===== config.mk =====
export PLATFORM = ihp-sg13g2
export DESIGN_NAME = keypad_scan_debounce_flat
export DESIGN_NICKNAME = d
export VERILOG_FILES = /design/src/rtl/keypad_scan_debounce_if.sv /design/src/rtl/keypad_scan_debounce.sv /design/src/flat_wrapper.sv
export SDC_FILE = /design/constraint.sdc
export NUM_CORES = 1
export LEC_CHECK = 0
export ABC_AREA = 1
export BUFFER_PORTS_ARGS = -buffer_cell sg13g2_buf_2
export CORE_UTILIZATION = 60
export DETAILED_ROUTE_END_ITERATION = 16
export PLACE_DENSITY = 0.84
export SETUP_SLACK_MARGIN = 0.05
export SYNTH_ARGS = -nofsm -noshare
export SYNTH_HDL_FRONTEND = slang
export SYNTH_SLANG_ARGS = --single-unit

===== constraint.sdc =====
create_clock -name clk -period 3.8 [get_ports clk]
set_input_delay 0.19 -clock clk [delete_from_list [all_inputs] [get_ports clk]]
set_output_delay 0.19 -clock clk [all_outputs]
set_load 0.01 [all_outputs]

===== src/rtl/keypad_scan_debounce_if.sv =====
// Keypad-side and game-core-side signals of the keypad scanner.
// The scanner takes the master modport; the keypad/game-core side takes the slave modport.
interface keypad_scan_debounce_if;
    logic [3:0] keypadCol;
    logic [3:0] keypadRow;
    logic [3:0] keypadBuf;
    logic       key_valid;
    logic       key_pulse;

    modport master (
        input  keypadCol,
        output keypadRow,
        output keypadBuf,
        output key_valid,
        output key_pulse
    );

    modport slave (
        output keypadCol,
        input  keypadRow,
        input  keypadBuf,
        input  key_valid,
        input  key_pulse
    );
endinterface


===== src/rtl/keypad_scan_debounce.sv =====
// 4x4 matrix keypad scanner with ghost rejection and whole-scan debounce.
// Delivers a stable key code, a level valid flag and a one-cycle new-press strobe.
module keypad_scan_debounce #(
    parameter int SCAN_DIV       = 250000,
    parameter int DEBOUNCE_SCANS = 4
) (
    input  logic                   clk,
    input  logic                   rst,
    keypad_scan_debounce_if.master kp
);

    localparam int DIV_W = (SCAN_DIV > 1) ? $clog2(SCAN_DIV) : 1;
    localparam int STB_W = $clog2(DEBOUNCE_SCANS + 1);
    localparam logic [DIV_W-1:0] DIV_LAST = DIV_W'(SCAN_DIV - 1);
    localparam logic [STB_W-1:0] STB_MAX  = STB_W'(DEBOUNCE_SCANS);

    logic [DIV_W-1:0] div_q, div_d;
    logic [1:0]       row_q, row_d;
    logic [3:0]       drive_q, drive_d;
    logic [1:0]       acc_cnt_q, acc_cnt_d;
    logic [3:0]       acc_code_q, acc_code_d;
    logic             prev_single_q, prev_single_d;
    logic [3:0]       prev_code_q, prev_code_d;
    logic [STB_W-1:0] stable_q, stable_d;
    logic [3:0]       buf_q, buf_d;
    logic             valid_q, valid_d;
    logic             pulse_q, pulse_d;

    logic [1:0] row_cnt;
    logic [3:0] row_code;
    logic [2:0] sum_cnt;
    logic [1:0] tot_cnt;
    logic [3:0] merged_code;
    logic       res_single;
    logic [3:0] res_code;

    // Press count (saturating at 2) and code of the columns pulled low in the driven row.
    always_comb begin
        row_cnt  = 2'd0;
        row_code = 4'd0;
        for (int c = 0; c < 4; c++) begin
            if (!kp.keypadCol[c]) begin
                if (row_cnt != 2'd2) begin
                    row_cnt = row_cnt + 2'd1;
                end
                row_code = {row_q, 2'(c)};
            end
        end
    end

    always_comb begin
        sum_cnt     = {1'b0, acc_cnt_q} + {1'b0, row_cnt};
        tot_cnt     = (sum_cnt >= 3'd2) ? 2'd2 : sum_cnt[1:0];
        merged_code = (row_cnt != 2'd0) ? row_code : acc_code_q;
    end

    always_comb begin
        div_d         = div_q;
        row_d         = row_q;
        drive_d       = drive_q;
        acc_cnt_d     = acc_cnt_q;
        acc_code_d    = acc_code_q;
        prev_single_d = prev_single_q;
        prev_code_d   = prev_code_q;
        stable_d      = stable_q;
        buf_d         = buf_q;
        valid_d       = valid_q;
        pulse_d       = 1'b0;
        res_single    = 1'b0;
        res_code      = 4'd0;

        if (div_q == DIV_LAST) begin
            div_d   = '0;
            row_d   = row_q + 2'd1;
            drive_d = {drive_q[2:0], drive_q[3]};

            if (row_q != 2'd3) begin
                acc_cnt_d  = tot_cnt;
                acc_code_d = merged_code;
            end else begin
                acc_cnt_d  = 2'd0;
                acc_code_d = 4'd0;
                // NONE and MULTI share one encoding (code forced to 0) so ghosts debounce as "no key".
                res_single = (tot_cnt == 2'd1);
                res_code   = res_single ? merged_code : 4'd0;

                if (res_single == prev_single_q && res_code == prev_code_q) begin
                    if (stable_q != STB_MAX) begin
                        stable_d = stable_q + STB_W'(1);
                    end
                end else begin
                    stable_d      = STB_W'(1);
                    prev_single_d = res_single;
                    prev_code_d   = res_code;
                end

                if (stable_d == STB_MAX) begin
                    if (res_single) begin
                        if (!valid_q || res_code != buf_q) begin
                            buf_d   = res_code;
                            valid_d = 1'b1;
                            pulse_d = 1'b1;
                        end
                    end else begin
                        valid_d = 1'b0;
                    end
                end
            end
        end else begin
            div_d = div_q + DIV_W'(1);
        end
    end

    always_ff @(posedge clk or negedge rst) begin
        if (!rst) begin
            div_q         <= '0;
            row_q         <= 2'd0;
            drive_q       <= 4'b1110;
            acc_cnt_q     <= 2'd0;
            acc_code_q    <= 4'd0;
            prev_single_q <= 1'b0;
            prev_code_q   <= 4'd0;
            stable_q      <= '0;
            buf_q         <= 4'd0;
            valid_q       <= 1'b0;
            pulse_q       <= 1'b0;
        end else begin
            div_q         <= div_d;
            row_q         <= row_d;
            drive_q       <= drive_d;
            acc_cnt_q     <= acc_cnt_d;
            acc_code_q    <= acc_code_d;
            prev_single_q <= prev_single_d;
            prev_code_q   <= prev_code_d;
            stable_q      <= stable_d;
            buf_q         <= buf_d;
            valid_q       <= valid_d;
            pulse_q       <= pulse_d;
        end
    end

    assign kp.keypadRow = drive_q;
    assign kp.keypadBuf = buf_q;
    assign kp.key_valid = valid_q;
    assign kp.key_pulse = pulse_q;

endmodule


===== src/flat_wrapper.sv =====
// flat-port wrapper written by rule: the top's interface ports become plain ports
module keypad_scan_debounce_flat 
#(
    parameter int SCAN_DIV       = 250000,
    parameter int DEBOUNCE_SCANS = 4
)
  (clk, rst, kp_keypadCol, kp_keypadRow, kp_keypadBuf, kp_key_valid, kp_key_pulse);
  keypad_scan_debounce_if kp_i ();
  input  logic clk;
  input  logic rst;
  input wire logic [$bits(kp_i.keypadCol)-1:0] kp_keypadCol;
  output wire logic [$bits(kp_i.keypadRow)-1:0] kp_keypadRow;
  output wire logic [$bits(kp_i.keypadBuf)-1:0] kp_keypadBuf;
  output wire logic [$bits(kp_i.key_valid)-1:0] kp_key_valid;
  output wire logic [$bits(kp_i.key_pulse)-1:0] kp_key_pulse;
  assign kp_i.keypadCol = kp_keypadCol;
  assign kp_keypadRow = kp_i.keypadRow;
  assign kp_keypadBuf = kp_i.keypadBuf;
  assign kp_key_valid = kp_i.key_valid;
  assign kp_key_pulse = kp_i.key_pulse;
  keypad_scan_debounce #(.SCAN_DIV(SCAN_DIV), .DEBOUNCE_SCANS(DEBOUNCE_SCANS)) u_core (.clk(clk), .rst(rst), .kp(kp_i));
endmodule

==> impl_metrics.csv, run 1 <==
group,metric,value,unit
sta,rsz0062_at_grt,"false",
drt,dr.max_layer_used,"Metal4",
sta,period_minus_slack,1.72,ns
floorplan,num_tap_cells,0,
clock_tree,clock_sinks,44,
pwr,power_density,186,nW/um^2
final_layout,finalNetCount,295,
sta,fin_skew,0.00763,ns
drt,num_vias,1694,
global_route,grt_pass1_wl,9930,um
drt,drt-initial-drc-count,102,
drt,wl_metal2,3280,um
placement,finalWeightedCongestion,0.468,
clock_tree,clk_pin_slew,0.05,ns
worst_setup_path,cp-start-kind,"flop",
logic_synthesis,ys_seq_area_frac,0.534,
pwr,p_comb_frac,0.017,
sta,period_share,0.453,
pwr,clkPwrFrac,0.236,
logic_synthesis,yosysUniqueCellTypes,22,
drt,wl_per_cell,19.9,um
hold_path,hp-class,"in2async",
global_route,grt_use_total,0.0649,
final_layout,drive_gt1_frac,0.151,
clock_tree,holdBufCountCts,0,
pwr,p_seq_frac,0.747,
logic_synthesis,synthCells,257,
final_layout,final_area,4370,um^2
worst_setup_path,critPathMaxFanout,5,
sta,tns,0,ns
floorplan,initial_core_util,0.623,
clock_tree,cts_tree,"built",
pwr,peakVddDrop,1300,uV
drt,drtPass1Iterations,4,
job,drv_cap,0,
drt,wl_metal4,180,um
pwr,intPower,0.000700,W
outcome,outcome,"completed",
clock_tree,post-cts-setup-buffer-count,0,
global_route,antenna_found_initial,0,
global_route,grt_pass1_vias,1702,
pwr,switching_share,0.137,
sta,hold_violations,0,
worst_setup_path,endpoint_kind,"flop",
clock_tree,cts_resized,0,
logic_synthesis,yosysWarnings,1,
pwr,p_leak,153,nW
sta,fmax,0.581,GHz
clock_tree,clock_path_buffers,2,
worst_setup_path,criticalPathCategory,"reg2reg",
floorplan,io-pin-count,16,
floorplan,fp.dieArea,13700,um^2
drt,dr_wl_metal3,2340,um
final_layout,area_delta_synth_final,8.23,%
worst_setup_path,required,3.91,ns
placement,dp_hpwl,4480,um
final_layout,diodes,0,
clock_tree,cts_buffers,9,
worst_setup_path,r2r_end,"u_core.div_q[17]",
drt,antenna_left,0,
clock_tree,insertion_delay,0.23,ns
worst_setup_path,worstPathArrival,1.83,ns
floorplan,die_w,117,um
floorplan,num_rows,21,
sta,max_slew_margin,0.853,
placement,placed_area,4210,um^2
logic_synthesis,synth-seq-cells,44,
floorplan,die_y,117,um
global_route,grt-ovfl-total,0,
sta,maxSlewViolCount,0,
logic_synthesis,syn_nets,263,
drt,via_per_inst,5.82,
pwr,p_sw,0.000112,W
worst_setup_path,timing.rr.start,"u_core.div_q[0]",
worst_setup_path,r2r_cells,12,
worst_setup_path,crit_start,"u_core.div_q[0]",
floorplan,core-area,6480,um^2
sta,drv_fanout,0,
sta,final-setup-viol-count,0,
drt,drc,0,
logic_synthesis,syn_avg_cell_area,15.7,um^2
clock_tree,cts-root-buf,"buf_4",
clock_tree,h-tree-depth,3,
global_route,grt_max_degree,9,
drt,wirelength,5800,um
worst_setup_path,r2r_setup_slack,2.08,ns
placement,port_buffers,15,
sta,max_slew.worst_pin.slew,0.368,ns
logic_synthesis,syn_area,4030,um^2
[metrics by stage]
step | util | cells | hold WS, ns | total power [W] | setup WS [ns]
after floorplan | - | 257 | 0.259 | 0.000618 | 2.30
after global placement | 0.650 | 278 | 0.271 | 0.000627 | 1.99
after detailed placement | 0.650 | 278 | 0.277 | 0.000628 | 1.95
final | 0.674 | 291 | 0.198 | 0.000812 | 2.08
after CTS | 0.674 | 291 | 0.182 | 0.000817 | 2.07
after global routing | 0.674 | 291 | 0.172 | 0.000835 | 1.89
[logic make-up after synthesis]
| kind of cell | count (synthesis) | synth area share |
|---|---|---|
| AND/OR/NAND/NOR | 126 | 0.273 |
| flip-flops | 44 | 0.534 |
| buffers and inverters | 37 | 0.0508 |
| AO/OA/AOI/OAI | 29 | 0.0652 |
| XOR/XNOR | 20 | 0.0720 |
| multiplexers | 1 | 0.00450 |
[cell usage after synthesis]
cell type / n / share of area
a21oi_1: 13 / 0.029
nor3_2: 4 / 0.016
inv_1: 35 / 0.047
and2_1: 1 / 0.0022
xnor2_1: 12 / 0.043
dfrbpq_1: 44 / 0.53
nand2b_1: 2 / 0.0045
nand4_1: 7 / 0.019
nand2_1: 43 / 0.077
and3_1: 1 / 0.0031
nor4_1: 5 / 0.013
mux2_1: 1 / 0.0045
buf_1: 2 / 0.0036
o21ai_1: 16 / 0.036
nor2b_2: 1 / 0.0031
nor2_2: 7 / 0.019
nor2_1: 27 / 0.049
nand3_1: 14 / 0.031
nand2_2: 8 / 0.022
nor2b_1: 4 / 0.0090
xor2_1: 8 / 0.029
nor3_1: 2 / 0.0045
[layout by cell type, fill, tap and decap left out, drive strengths merged]
cell type and count:
a21oi 13, and2 1, and3 1, buf 32
dfrbpq 44, inv 39, mux2 1, nand2 51
nand2b 2, nand3 14, nand4 7, nor2 34
nor2b 5, nor3 6, nor4 5, o21ai 16
xnor2 12, xor2 8
[state kept, by name, summed over array words and instances (netlist names)]
| name | count |
|---|---|
| u_core.acc_code_q | 4 |
| u_core.acc_cnt_q | 2 |
| u_core.prev_single_q | 1 |
| u_core.div_q | 18 |
| u_core.stable_q | 3 |
| u_core.prev_code_q | 4 |
| u_core.kp.key_valid | 1 |
| u_core.kp.keypadBuf | 4 |
| u_core.kp.keypadRow | 4 |
| u_core.row_q | 2 |
| u_core.kp.key_pulse | 1 |
[how the worst max path moves through the flow]
| stage | end | slack, ns | cells past startpoint |
|---|---|---|---|
| floorplan | u_core.kp.keypadBuf[0] | 2.30 | 13 |
| detailed placement | u_core.kp.keypadBuf[2] | 1.95 | 14 |
| global route | u_core.div_q[17] | 1.89 | 13 |
| CTS | u_core.div_q[17] | 2.07 | 12 |
| finish | u_core.div_q[17] | 2.08 | 12 |
| global placement | u_core.kp.keypadBuf[2] | 1.99 | 14 |
[layout make-up]
| class | instances | area [um^2] |
|---|---|---|
| Multi-Input combinational cell | 176 | 1670 |
| Sequential cell | 44 | 2160 |
| Timing Repair Buffer | 23 | 194 |
| Clock inverter | 4 | 21.8 |
| Fill cell | 323 | 2110 |
| Inverter | 35 | 191 |
| Clock buffer | 9 | 131 |
[metal layers]
metal	vias to the layer above	global-route usage
Metal5	-	0
Metal4	0	0
Metal3	37	0.0943
Metal2	734	0.176
Metal1	923	-
[power by group through the flow]
stage	clock network (W)	registers [W]	logic (W)
6_report	0.000192	0.000606	0.0000138
5_1_grt	0.000214	0.000605	0.0000152
4_1_cts	0.000197	0.000606	0.0000138
3_5_place_dp	0	0.000614	0.0000138
3_3_place_gp	0	0.000614	0.0000133
2_1_floorplan	0	0.000614	0.00000349
[worst max-delay path, stage by stage, from the launching register on]
cell and delay [ns]:
dfrbpq_1 0.22, nand3_1 0.17, nor2b_2 0.13, nand3_1 0.16, nor2_2 0.11, nand2_2 0.10, nor2_2 0.10, nand4_1 0.14
nor2_2 0.14, nand2_2 0.10, nor3_2 0.12, nor2_1 0.06, nor2_1 0.06
Note: power is estimated with default switching activity, not from simulation.
==> run 2: changes to the inputs <==
--- a/config.mk
+++ b/config.mk
@@ -7,9 +7,9 @@
 export LEC_CHECK = 0
 export ABC_AREA = 1
 export BUFFER_PORTS_ARGS = -buffer_cell sg13g2_buf_2
-export CORE_UTILIZATION = 60
+export CORE_UTILIZATION = 59
 export DETAILED_ROUTE_END_ITERATION = 16
-export PLACE_DENSITY = 0.84
+export PLACE_DENSITY = 0.83
 export SETUP_SLACK_MARGIN = 0.05
 export SYNTH_ARGS = -nofsm -noshare
 export SYNTH_HDL_FRONTEND = slang
==> constraint.sdc (replaced) <==
create_clock -name clk -period 1.7 [get_ports clk]
set_input_delay 0.085 -clock clk [delete_from_list [all_inputs] [get_ports clk]]
set_output_delay 0.085 -clock clk [all_outputs]
set_load 0.01 [all_outputs]
==> impl_metrics.csv, run 2 (synthesis gave the netlist of run 1 again) <==
group,metric,value,unit
outcome,outcome,"completed",
worst_setup_path,cp-start-kind,"flop",
pwr,power_density,398,nW/um^2
worst_setup_path,r2r_end,"u_core.div_q[16]",
sta,period_share,0.913,
final_layout,fillCellCount,300,
sta,whs,0.0872,ns
clock_tree,insertion_delay,0.22,ns
final_layout,finalNetCount,317,
final_layout,largest_reg_flops,18,
pwr,peakVddDrop,3150,uV
global_route,grt_pass1_vias,1756,
clock_tree,clock_sinks,44,
worst_setup_path,critPathMaxFanout,4,
final_layout,largest_register,"u_core.div_q",
floorplan,initial_core_util,0.619,
final_layout,fin_util,0.698,
worst_setup_path,criticalPathCategory,"reg2reg",
drt,drc,0,
sta,fin_skew,0.00545,ns
clock_tree,holdBufCountCts,0,
sta,tns,0,ns
floorplan,die_w,118,um
global_route,grt_use_total,0.0633,
global_route,grt_pass1_wl,9880,um
sta,max_slew.worst_pin.slew,0.237,ns
sta,fmax,0.644,GHz
final_layout,seq_area,2160,um^2
clock_tree,cts_buffers,9,
floorplan,core-area,6520,um^2
job,drv_cap,0,
drt,antenna_left,0,
sta,final-setup-viol-count,0,
clock_tree,clk_pin_slew,0.05,ns
floorplan,num_tap_cells,0,
worst_setup_path,r2r_setup_slack,0.15,ns
clock_tree,cts-root-buf,"buf_4",
worst_setup_path,required,1.81,ns
worst_setup_path,worstPathArrival,1.66,ns
global_route,antenna_found_initial,0,
final_layout,multi_input_area,1690,um^2
global_route,grt_max_degree,9,
drt,via_per_inst,5.84,
hold_path,hp-class,"in2async",
placement,finalWeightedCongestion,0.468,
floorplan,num_rows,21,
sta,setup_ws,0.147,ns
clock_tree,h-tree-depth,3,
worst_setup_path,endpoint_kind,"flop",
floorplan,die_y,118,um
sta,maxSlewViolCount,0,
final_layout,diodes,0,
global_route,grt-ovfl-total,0,
pwr,p_leak,148,nW
floorplan,fp.dieArea,13800,um^2
drt,drt-initial-drc-count,89,
clock_tree,clock_path_buffers,2,
placement,dp_hpwl,4550,um
placement,placed_area,4280,um^2
final_layout,area_delta_synth_final,12.8,%
floorplan,io-pin-count,16,
final_layout,drive_gt1_frac,0.169,
sta,hold_violations,0,
worst_setup_path,r2r_cells,12,
placement,dpl_worst_slack,0.0853,ns
worst_setup_path,timing.rr.start,"u_core.div_q[0]",
placement,port_buffers,15,
clock_tree,cts_tree,"built",
drt,drtPass1Iterations,4,
sta,rsz0062_at_grt,"true",
final_layout,final_area,4550,um^2
sta,max_slew_margin,0.906,
worst_setup_path,crit_start,"u_core.div_q[0]",
drt,wirelength,6120,um
final_layout,final_cell_mix,"42 x nand2_1, 42 x dfrbpq_1, 39 x inv_1",
worst_setup_path,crit_end,"u_core.div_q[16]",
sta,period_minus_slack,1.55,ns
sta,drv_fanout,0,
drt,wl_per_cell,19.5,um
drt,num_vias,1829,
## run 2: cell count changes in the layout (fill, tap and decap cells not counted), sizes merged
cell	previous run	this run
buf	32	54
## run 2: worst max-delay path, cell delays in order (launching register included)
cell and delay (ns):
dfrbpq_2 0.20, nand3_1 0.14, nor2b_2 0.10, nand3_1 0.15, nor2_2 0.10, nand2_2 0.07
nor2_2 0.09, nand4_1 0.14, nor2_2 0.12, nand2_2 0.09, nor3_2 0.12, buf_2 0.10
nor3_2 0.03
## run 2: stage by stage
stage,total power [W],std cells
6_report,0.00181,313
2_1_floorplan,0.00138,257
4_1_cts,0.00182,300
5_1_grt,0.00187,313
3_3_place_gp,0.00140,287
3_5_place_dp,0.00140,287
## run 2: cell type report
cell class / count / share of cell area
sequential: 44 / 0.474
multi-input combinational: 176 / 0.372
clock buffer: 9 / 0.0287
inverter: 35 / 0.0419
timing repair buffer: 45 / 0.0785
clock inverter: 4 / 0.00478
## run 2: worst min-delay path by stage
stage,end,slack [ns],startpoint,cells after the start
6_report,u_core.prev_single_q,0.09,rst,1
5_1_grt,u_core.prev_single_q,0.07,rst,1
4_1_cts,u_core.prev_single_q,0.08,rst,1
3_5_place_dp,u_core.div_q[3],0.27,u_core.div_q[3],1
3_3_place_gp,u_core.div_q[8],0.27,u_core.div_q[8],1
2_1_floorplan,u_core.acc_cnt_q[0],0.18,rst,0
## run 2: power by group
part	internal [W]	switching, W
clock network	0.000201	0.000222
registers	0.00136	0
logic	0.00000900	0.0000223
## run 2: what timing repair did
action | in CTS | in global routing
resized for setup | 0 | 8
setup buffers | 0 | 14
setup endpoints to repair | 0 | 10
## run 2: routing by layer
metal	routed length, um	vias up	global-route usage
Metal5	0	-	0
Metal1	-	970	-
Metal2	3310	801	0.168
Metal3	2480	58	0.0937
Metal4	327	0	0.00103
==> run 3: changes to the inputs <==
--- a/config.mk
+++ b/config.mk
@@ -7,9 +7,11 @@
 export LEC_CHECK = 0
 export ABC_AREA = 1
 export BUFFER_PORTS_ARGS = -buffer_cell sg13g2_buf_2
-export CORE_UTILIZATION = 59
+export CELL_PAD_IN_SITES_DETAIL_PLACEMENT = 1
+export CELL_PAD_IN_SITES_GLOBAL_PLACEMENT = 2
+export CORE_UTILIZATION = 43
 export DETAILED_ROUTE_END_ITERATION = 16
-export PLACE_DENSITY = 0.83
+export PLACE_DENSITY = 0.89
 export SETUP_SLACK_MARGIN = 0.05
 export SYNTH_ARGS = -nofsm -noshare
 export SYNTH_HDL_FRONTEND = slang
==> constraint.sdc (replaced) <==
create_clock -name clk -period 1.9 [get_ports clk]
set_input_delay 0.095 -clock clk [delete_from_list [all_inputs] [get_ports clk]]
set_output_delay 0.095 -clock clk [all_outputs]
set_load 0.01 [all_outputs]
==> impl_metrics.csv, run 3 (synthesis gave the netlist of run 1 again) <==
group,metric,value,unit
outcome,outcome,"completed",
sta,max_slew_margin,0.907,
clock_tree,holdBufCountCts,0,
floorplan,core-area,9120,um^2
pwr,switching_share,0.145,
drt,wl_metal4,25,um
clock_tree,cts_tree,"built",
final_layout,diodes,0,
drt,antenna_left,0,
clock_tree,clock_path_buffers,2,
placement,dp_hpwl,5060,um
sta,period_minus_slack,1.64,ns
final_layout,finalNetCount,304,
global_route,grt_pass1_wl,11200,um
sta,drv_fanout,0,
floorplan,die_w,132,um
sta,rsz0062_at_grt,"false",
drt,wl_metal2,3740,um
sta,hold_violations,0,
pwr,p_comb_frac,0.017,
worst_setup_path,cp-start-kind,"flop",
pwr,p_seq_frac,0.740,
drt,wirelength,6780,um
floorplan,initial_core_util,0.442,
worst_setup_path,r2r_cells,13,
placement,placed_area,4230,um^2
worst_setup_path,r2r_setup_slack,0.26,ns
global_route,antenna_found_initial,0,
sta,final-setup-viol-count,0,
pwr,peakVddDrop,2630,uV
final_layout,largest_reg_flops,18,
pwr,clkPwrFrac,0.243,
clock_tree,cts_buffers,9,
final_layout,area_delta_synth_final,9.90,%
final_layout,final_area,4430,um^2
floorplan,die_y,132,um
worst_setup_path,endpoint_kind,"flop",
clock_tree,cts-root-buf,"buf_4",
clock_tree,clock_sinks,44,
placement,dpl_worst_slack,0.0798,ns
global_route,grt_max_degree,9,
drt,wl_per_cell,22.6,um
final_layout,final_cell_mix,"44 x dfrbpq_1, 43 x nand2_1, 39 x inv_1",
hold_path,hp-class,"in2async",
floorplan,fp.dieArea,17400,um^2
sta,fmax,0.609,GHz
drt,drt-initial-drc-count,92,
global_route,grt_pass1_vias,1927,
final_layout,drive_gt1_frac,0.150,
global_route,grt-ovfl-total,0,
clock_tree,h-tree-depth,3,
sta,setup_ws,0.257,ns
clock_tree,insertion_delay,0.23,ns
sta,fin_skew,0.00591,ns
pwr,p_sw,0.000238,W
final_layout,largest_register,"u_core.div_q",
pwr,power_density,370,nW/um^2
drt,dr_wl_metal3,3020,um
placement,port_buffers,15,
sta,maxSlewViolCount,0,
floorplan,io-pin-count,16,
drt,via_per_inst,5.93,
drt,drtPass1Iterations,4,
worst_setup_path,critPathMaxFanout,5,
worst_setup_path,required,2.02,ns
placement,finalWeightedCongestion,0.472,
floorplan,num_tap_cells,0,
sta,tns,0,ns
sta,period_share,0.865,
final_layout,final_common_cell,"dfrbpq_1",
clock_tree,clk_pin_slew,0.05,ns
drt,drc,0,
worst_setup_path,timing.rr.start,"u_core.div_q[0]",
global_route,grt_use_total,0.0566,
floorplan,num_rows,25,
pwr,intPower,0.00140,W
worst_setup_path,r2r_end,"u_core.div_q[17]",
job,drv_cap,0,
drt,num_vias,1778,
pwr,total_power,0.00164,W
worst_setup_path,criticalPathCategory,"reg2reg",
worst_setup_path,worstPathArrival,1.77,ns
final_layout,fillCellCount,632,
final_layout,fin_util,0.486,
pwr,p_leak,283,nW
sta,max_slew.worst_pin.slew,0.233,ns
[run 3: cell count changes in the layout (fill, tap and decap cells not counted), moves of 2 or more]
| cell | change |
|---|---|
| dfrbpq_2 | -2 |
| dfrbpq_1 | +2 |
| nor2_2 | -3 |
| buf_1 | -12 |
| nor2_1 | +3 |
[run 3: final cells by class]
class                      count  area (um^2)  area share
clock buffer                   9          131      0.0295
multi-input combinational    176         1670       0.377
inverter                      35          191      0.0430
sequential                    44         2160       0.486
timing repair buffer          32          261      0.0589
clock inverter                 4         21.8     0.00491
[run 3: worst max-delay path by stage]
stage,from,endpoint,slack [ns],cells past startpoint
floorplan,u_core.div_q[0],u_core.div_q[17],0.47,13
CTS,u_core.div_q[0],u_core.div_q[17],0.19,13
finish,u_core.div_q[0],u_core.div_q[17],0.26,13
detailed placement,kp_keypadCol[0],u_core.kp.keypadBuf[1],0.08,14
global route,u_core.div_q[0],u_core.div_q[17],0.05,13
global placement,kp_keypadCol[0],u_core.kp.keypadBuf[0],0.18,14
[run 3: critical path, stage by stage (launching register included)]
cell      delay, ns
dfrbpq_1       0.22
nand3_1        0.15
nor2b_2        0.13
nand3_1        0.15
nor2_2         0.09
nand2_2        0.09
nor2_2         0.09
nand4_1        0.14
nor2_2         0.14
nand2_2        0.10
nor2_2         0.09
nand2_1        0.07
nand2_1        0.04
nor2_1         0.03
[run 3: through the flow]
| step | hold WS [ns] | cells |
|---|---|---|
| final | 0.115 | 300 |
| after global placement | 0.273 | 280 |
| after floorplan | 0.192 | 257 |
| after detailed placement | 0.276 | 280 |
| after global routing | 0.110 | 300 |
| after CTS | 0.111 | 293 |
[run 3: layer usage]
layer | part of all wire | track usage
Metal2 | 0.55 | 0.145
Metal3 | 0.44 | 0.0882
Metal4 | 0.0037 | 0
Metal5 | 0 | 0
[run 3: repair_timing]
item,CTS,global route
setup endpoints to repair,0,7
setup buffers,0,7
resized for setup,0,0
[run 3: power by group through the flow]
| stage | Clock, W | Combinational [W] | Sequential [W] |
|---|---|---|---|
| 3_3_place_gp | 0 | 0.0000281 | 0.00123 |
| 6_report | 0.000398 | 0.0000282 | 0.00121 |
| 3_5_place_dp | 0 | 0.0000287 | 0.00123 |
| 4_1_cts | 0.000408 | 0.0000289 | 0.00121 |
| 2_1_floorplan | 0 | 0.00000697 | 0.00123 |
| 5_1_grt | 0.000451 | 0.0000321 | 0.00121 |
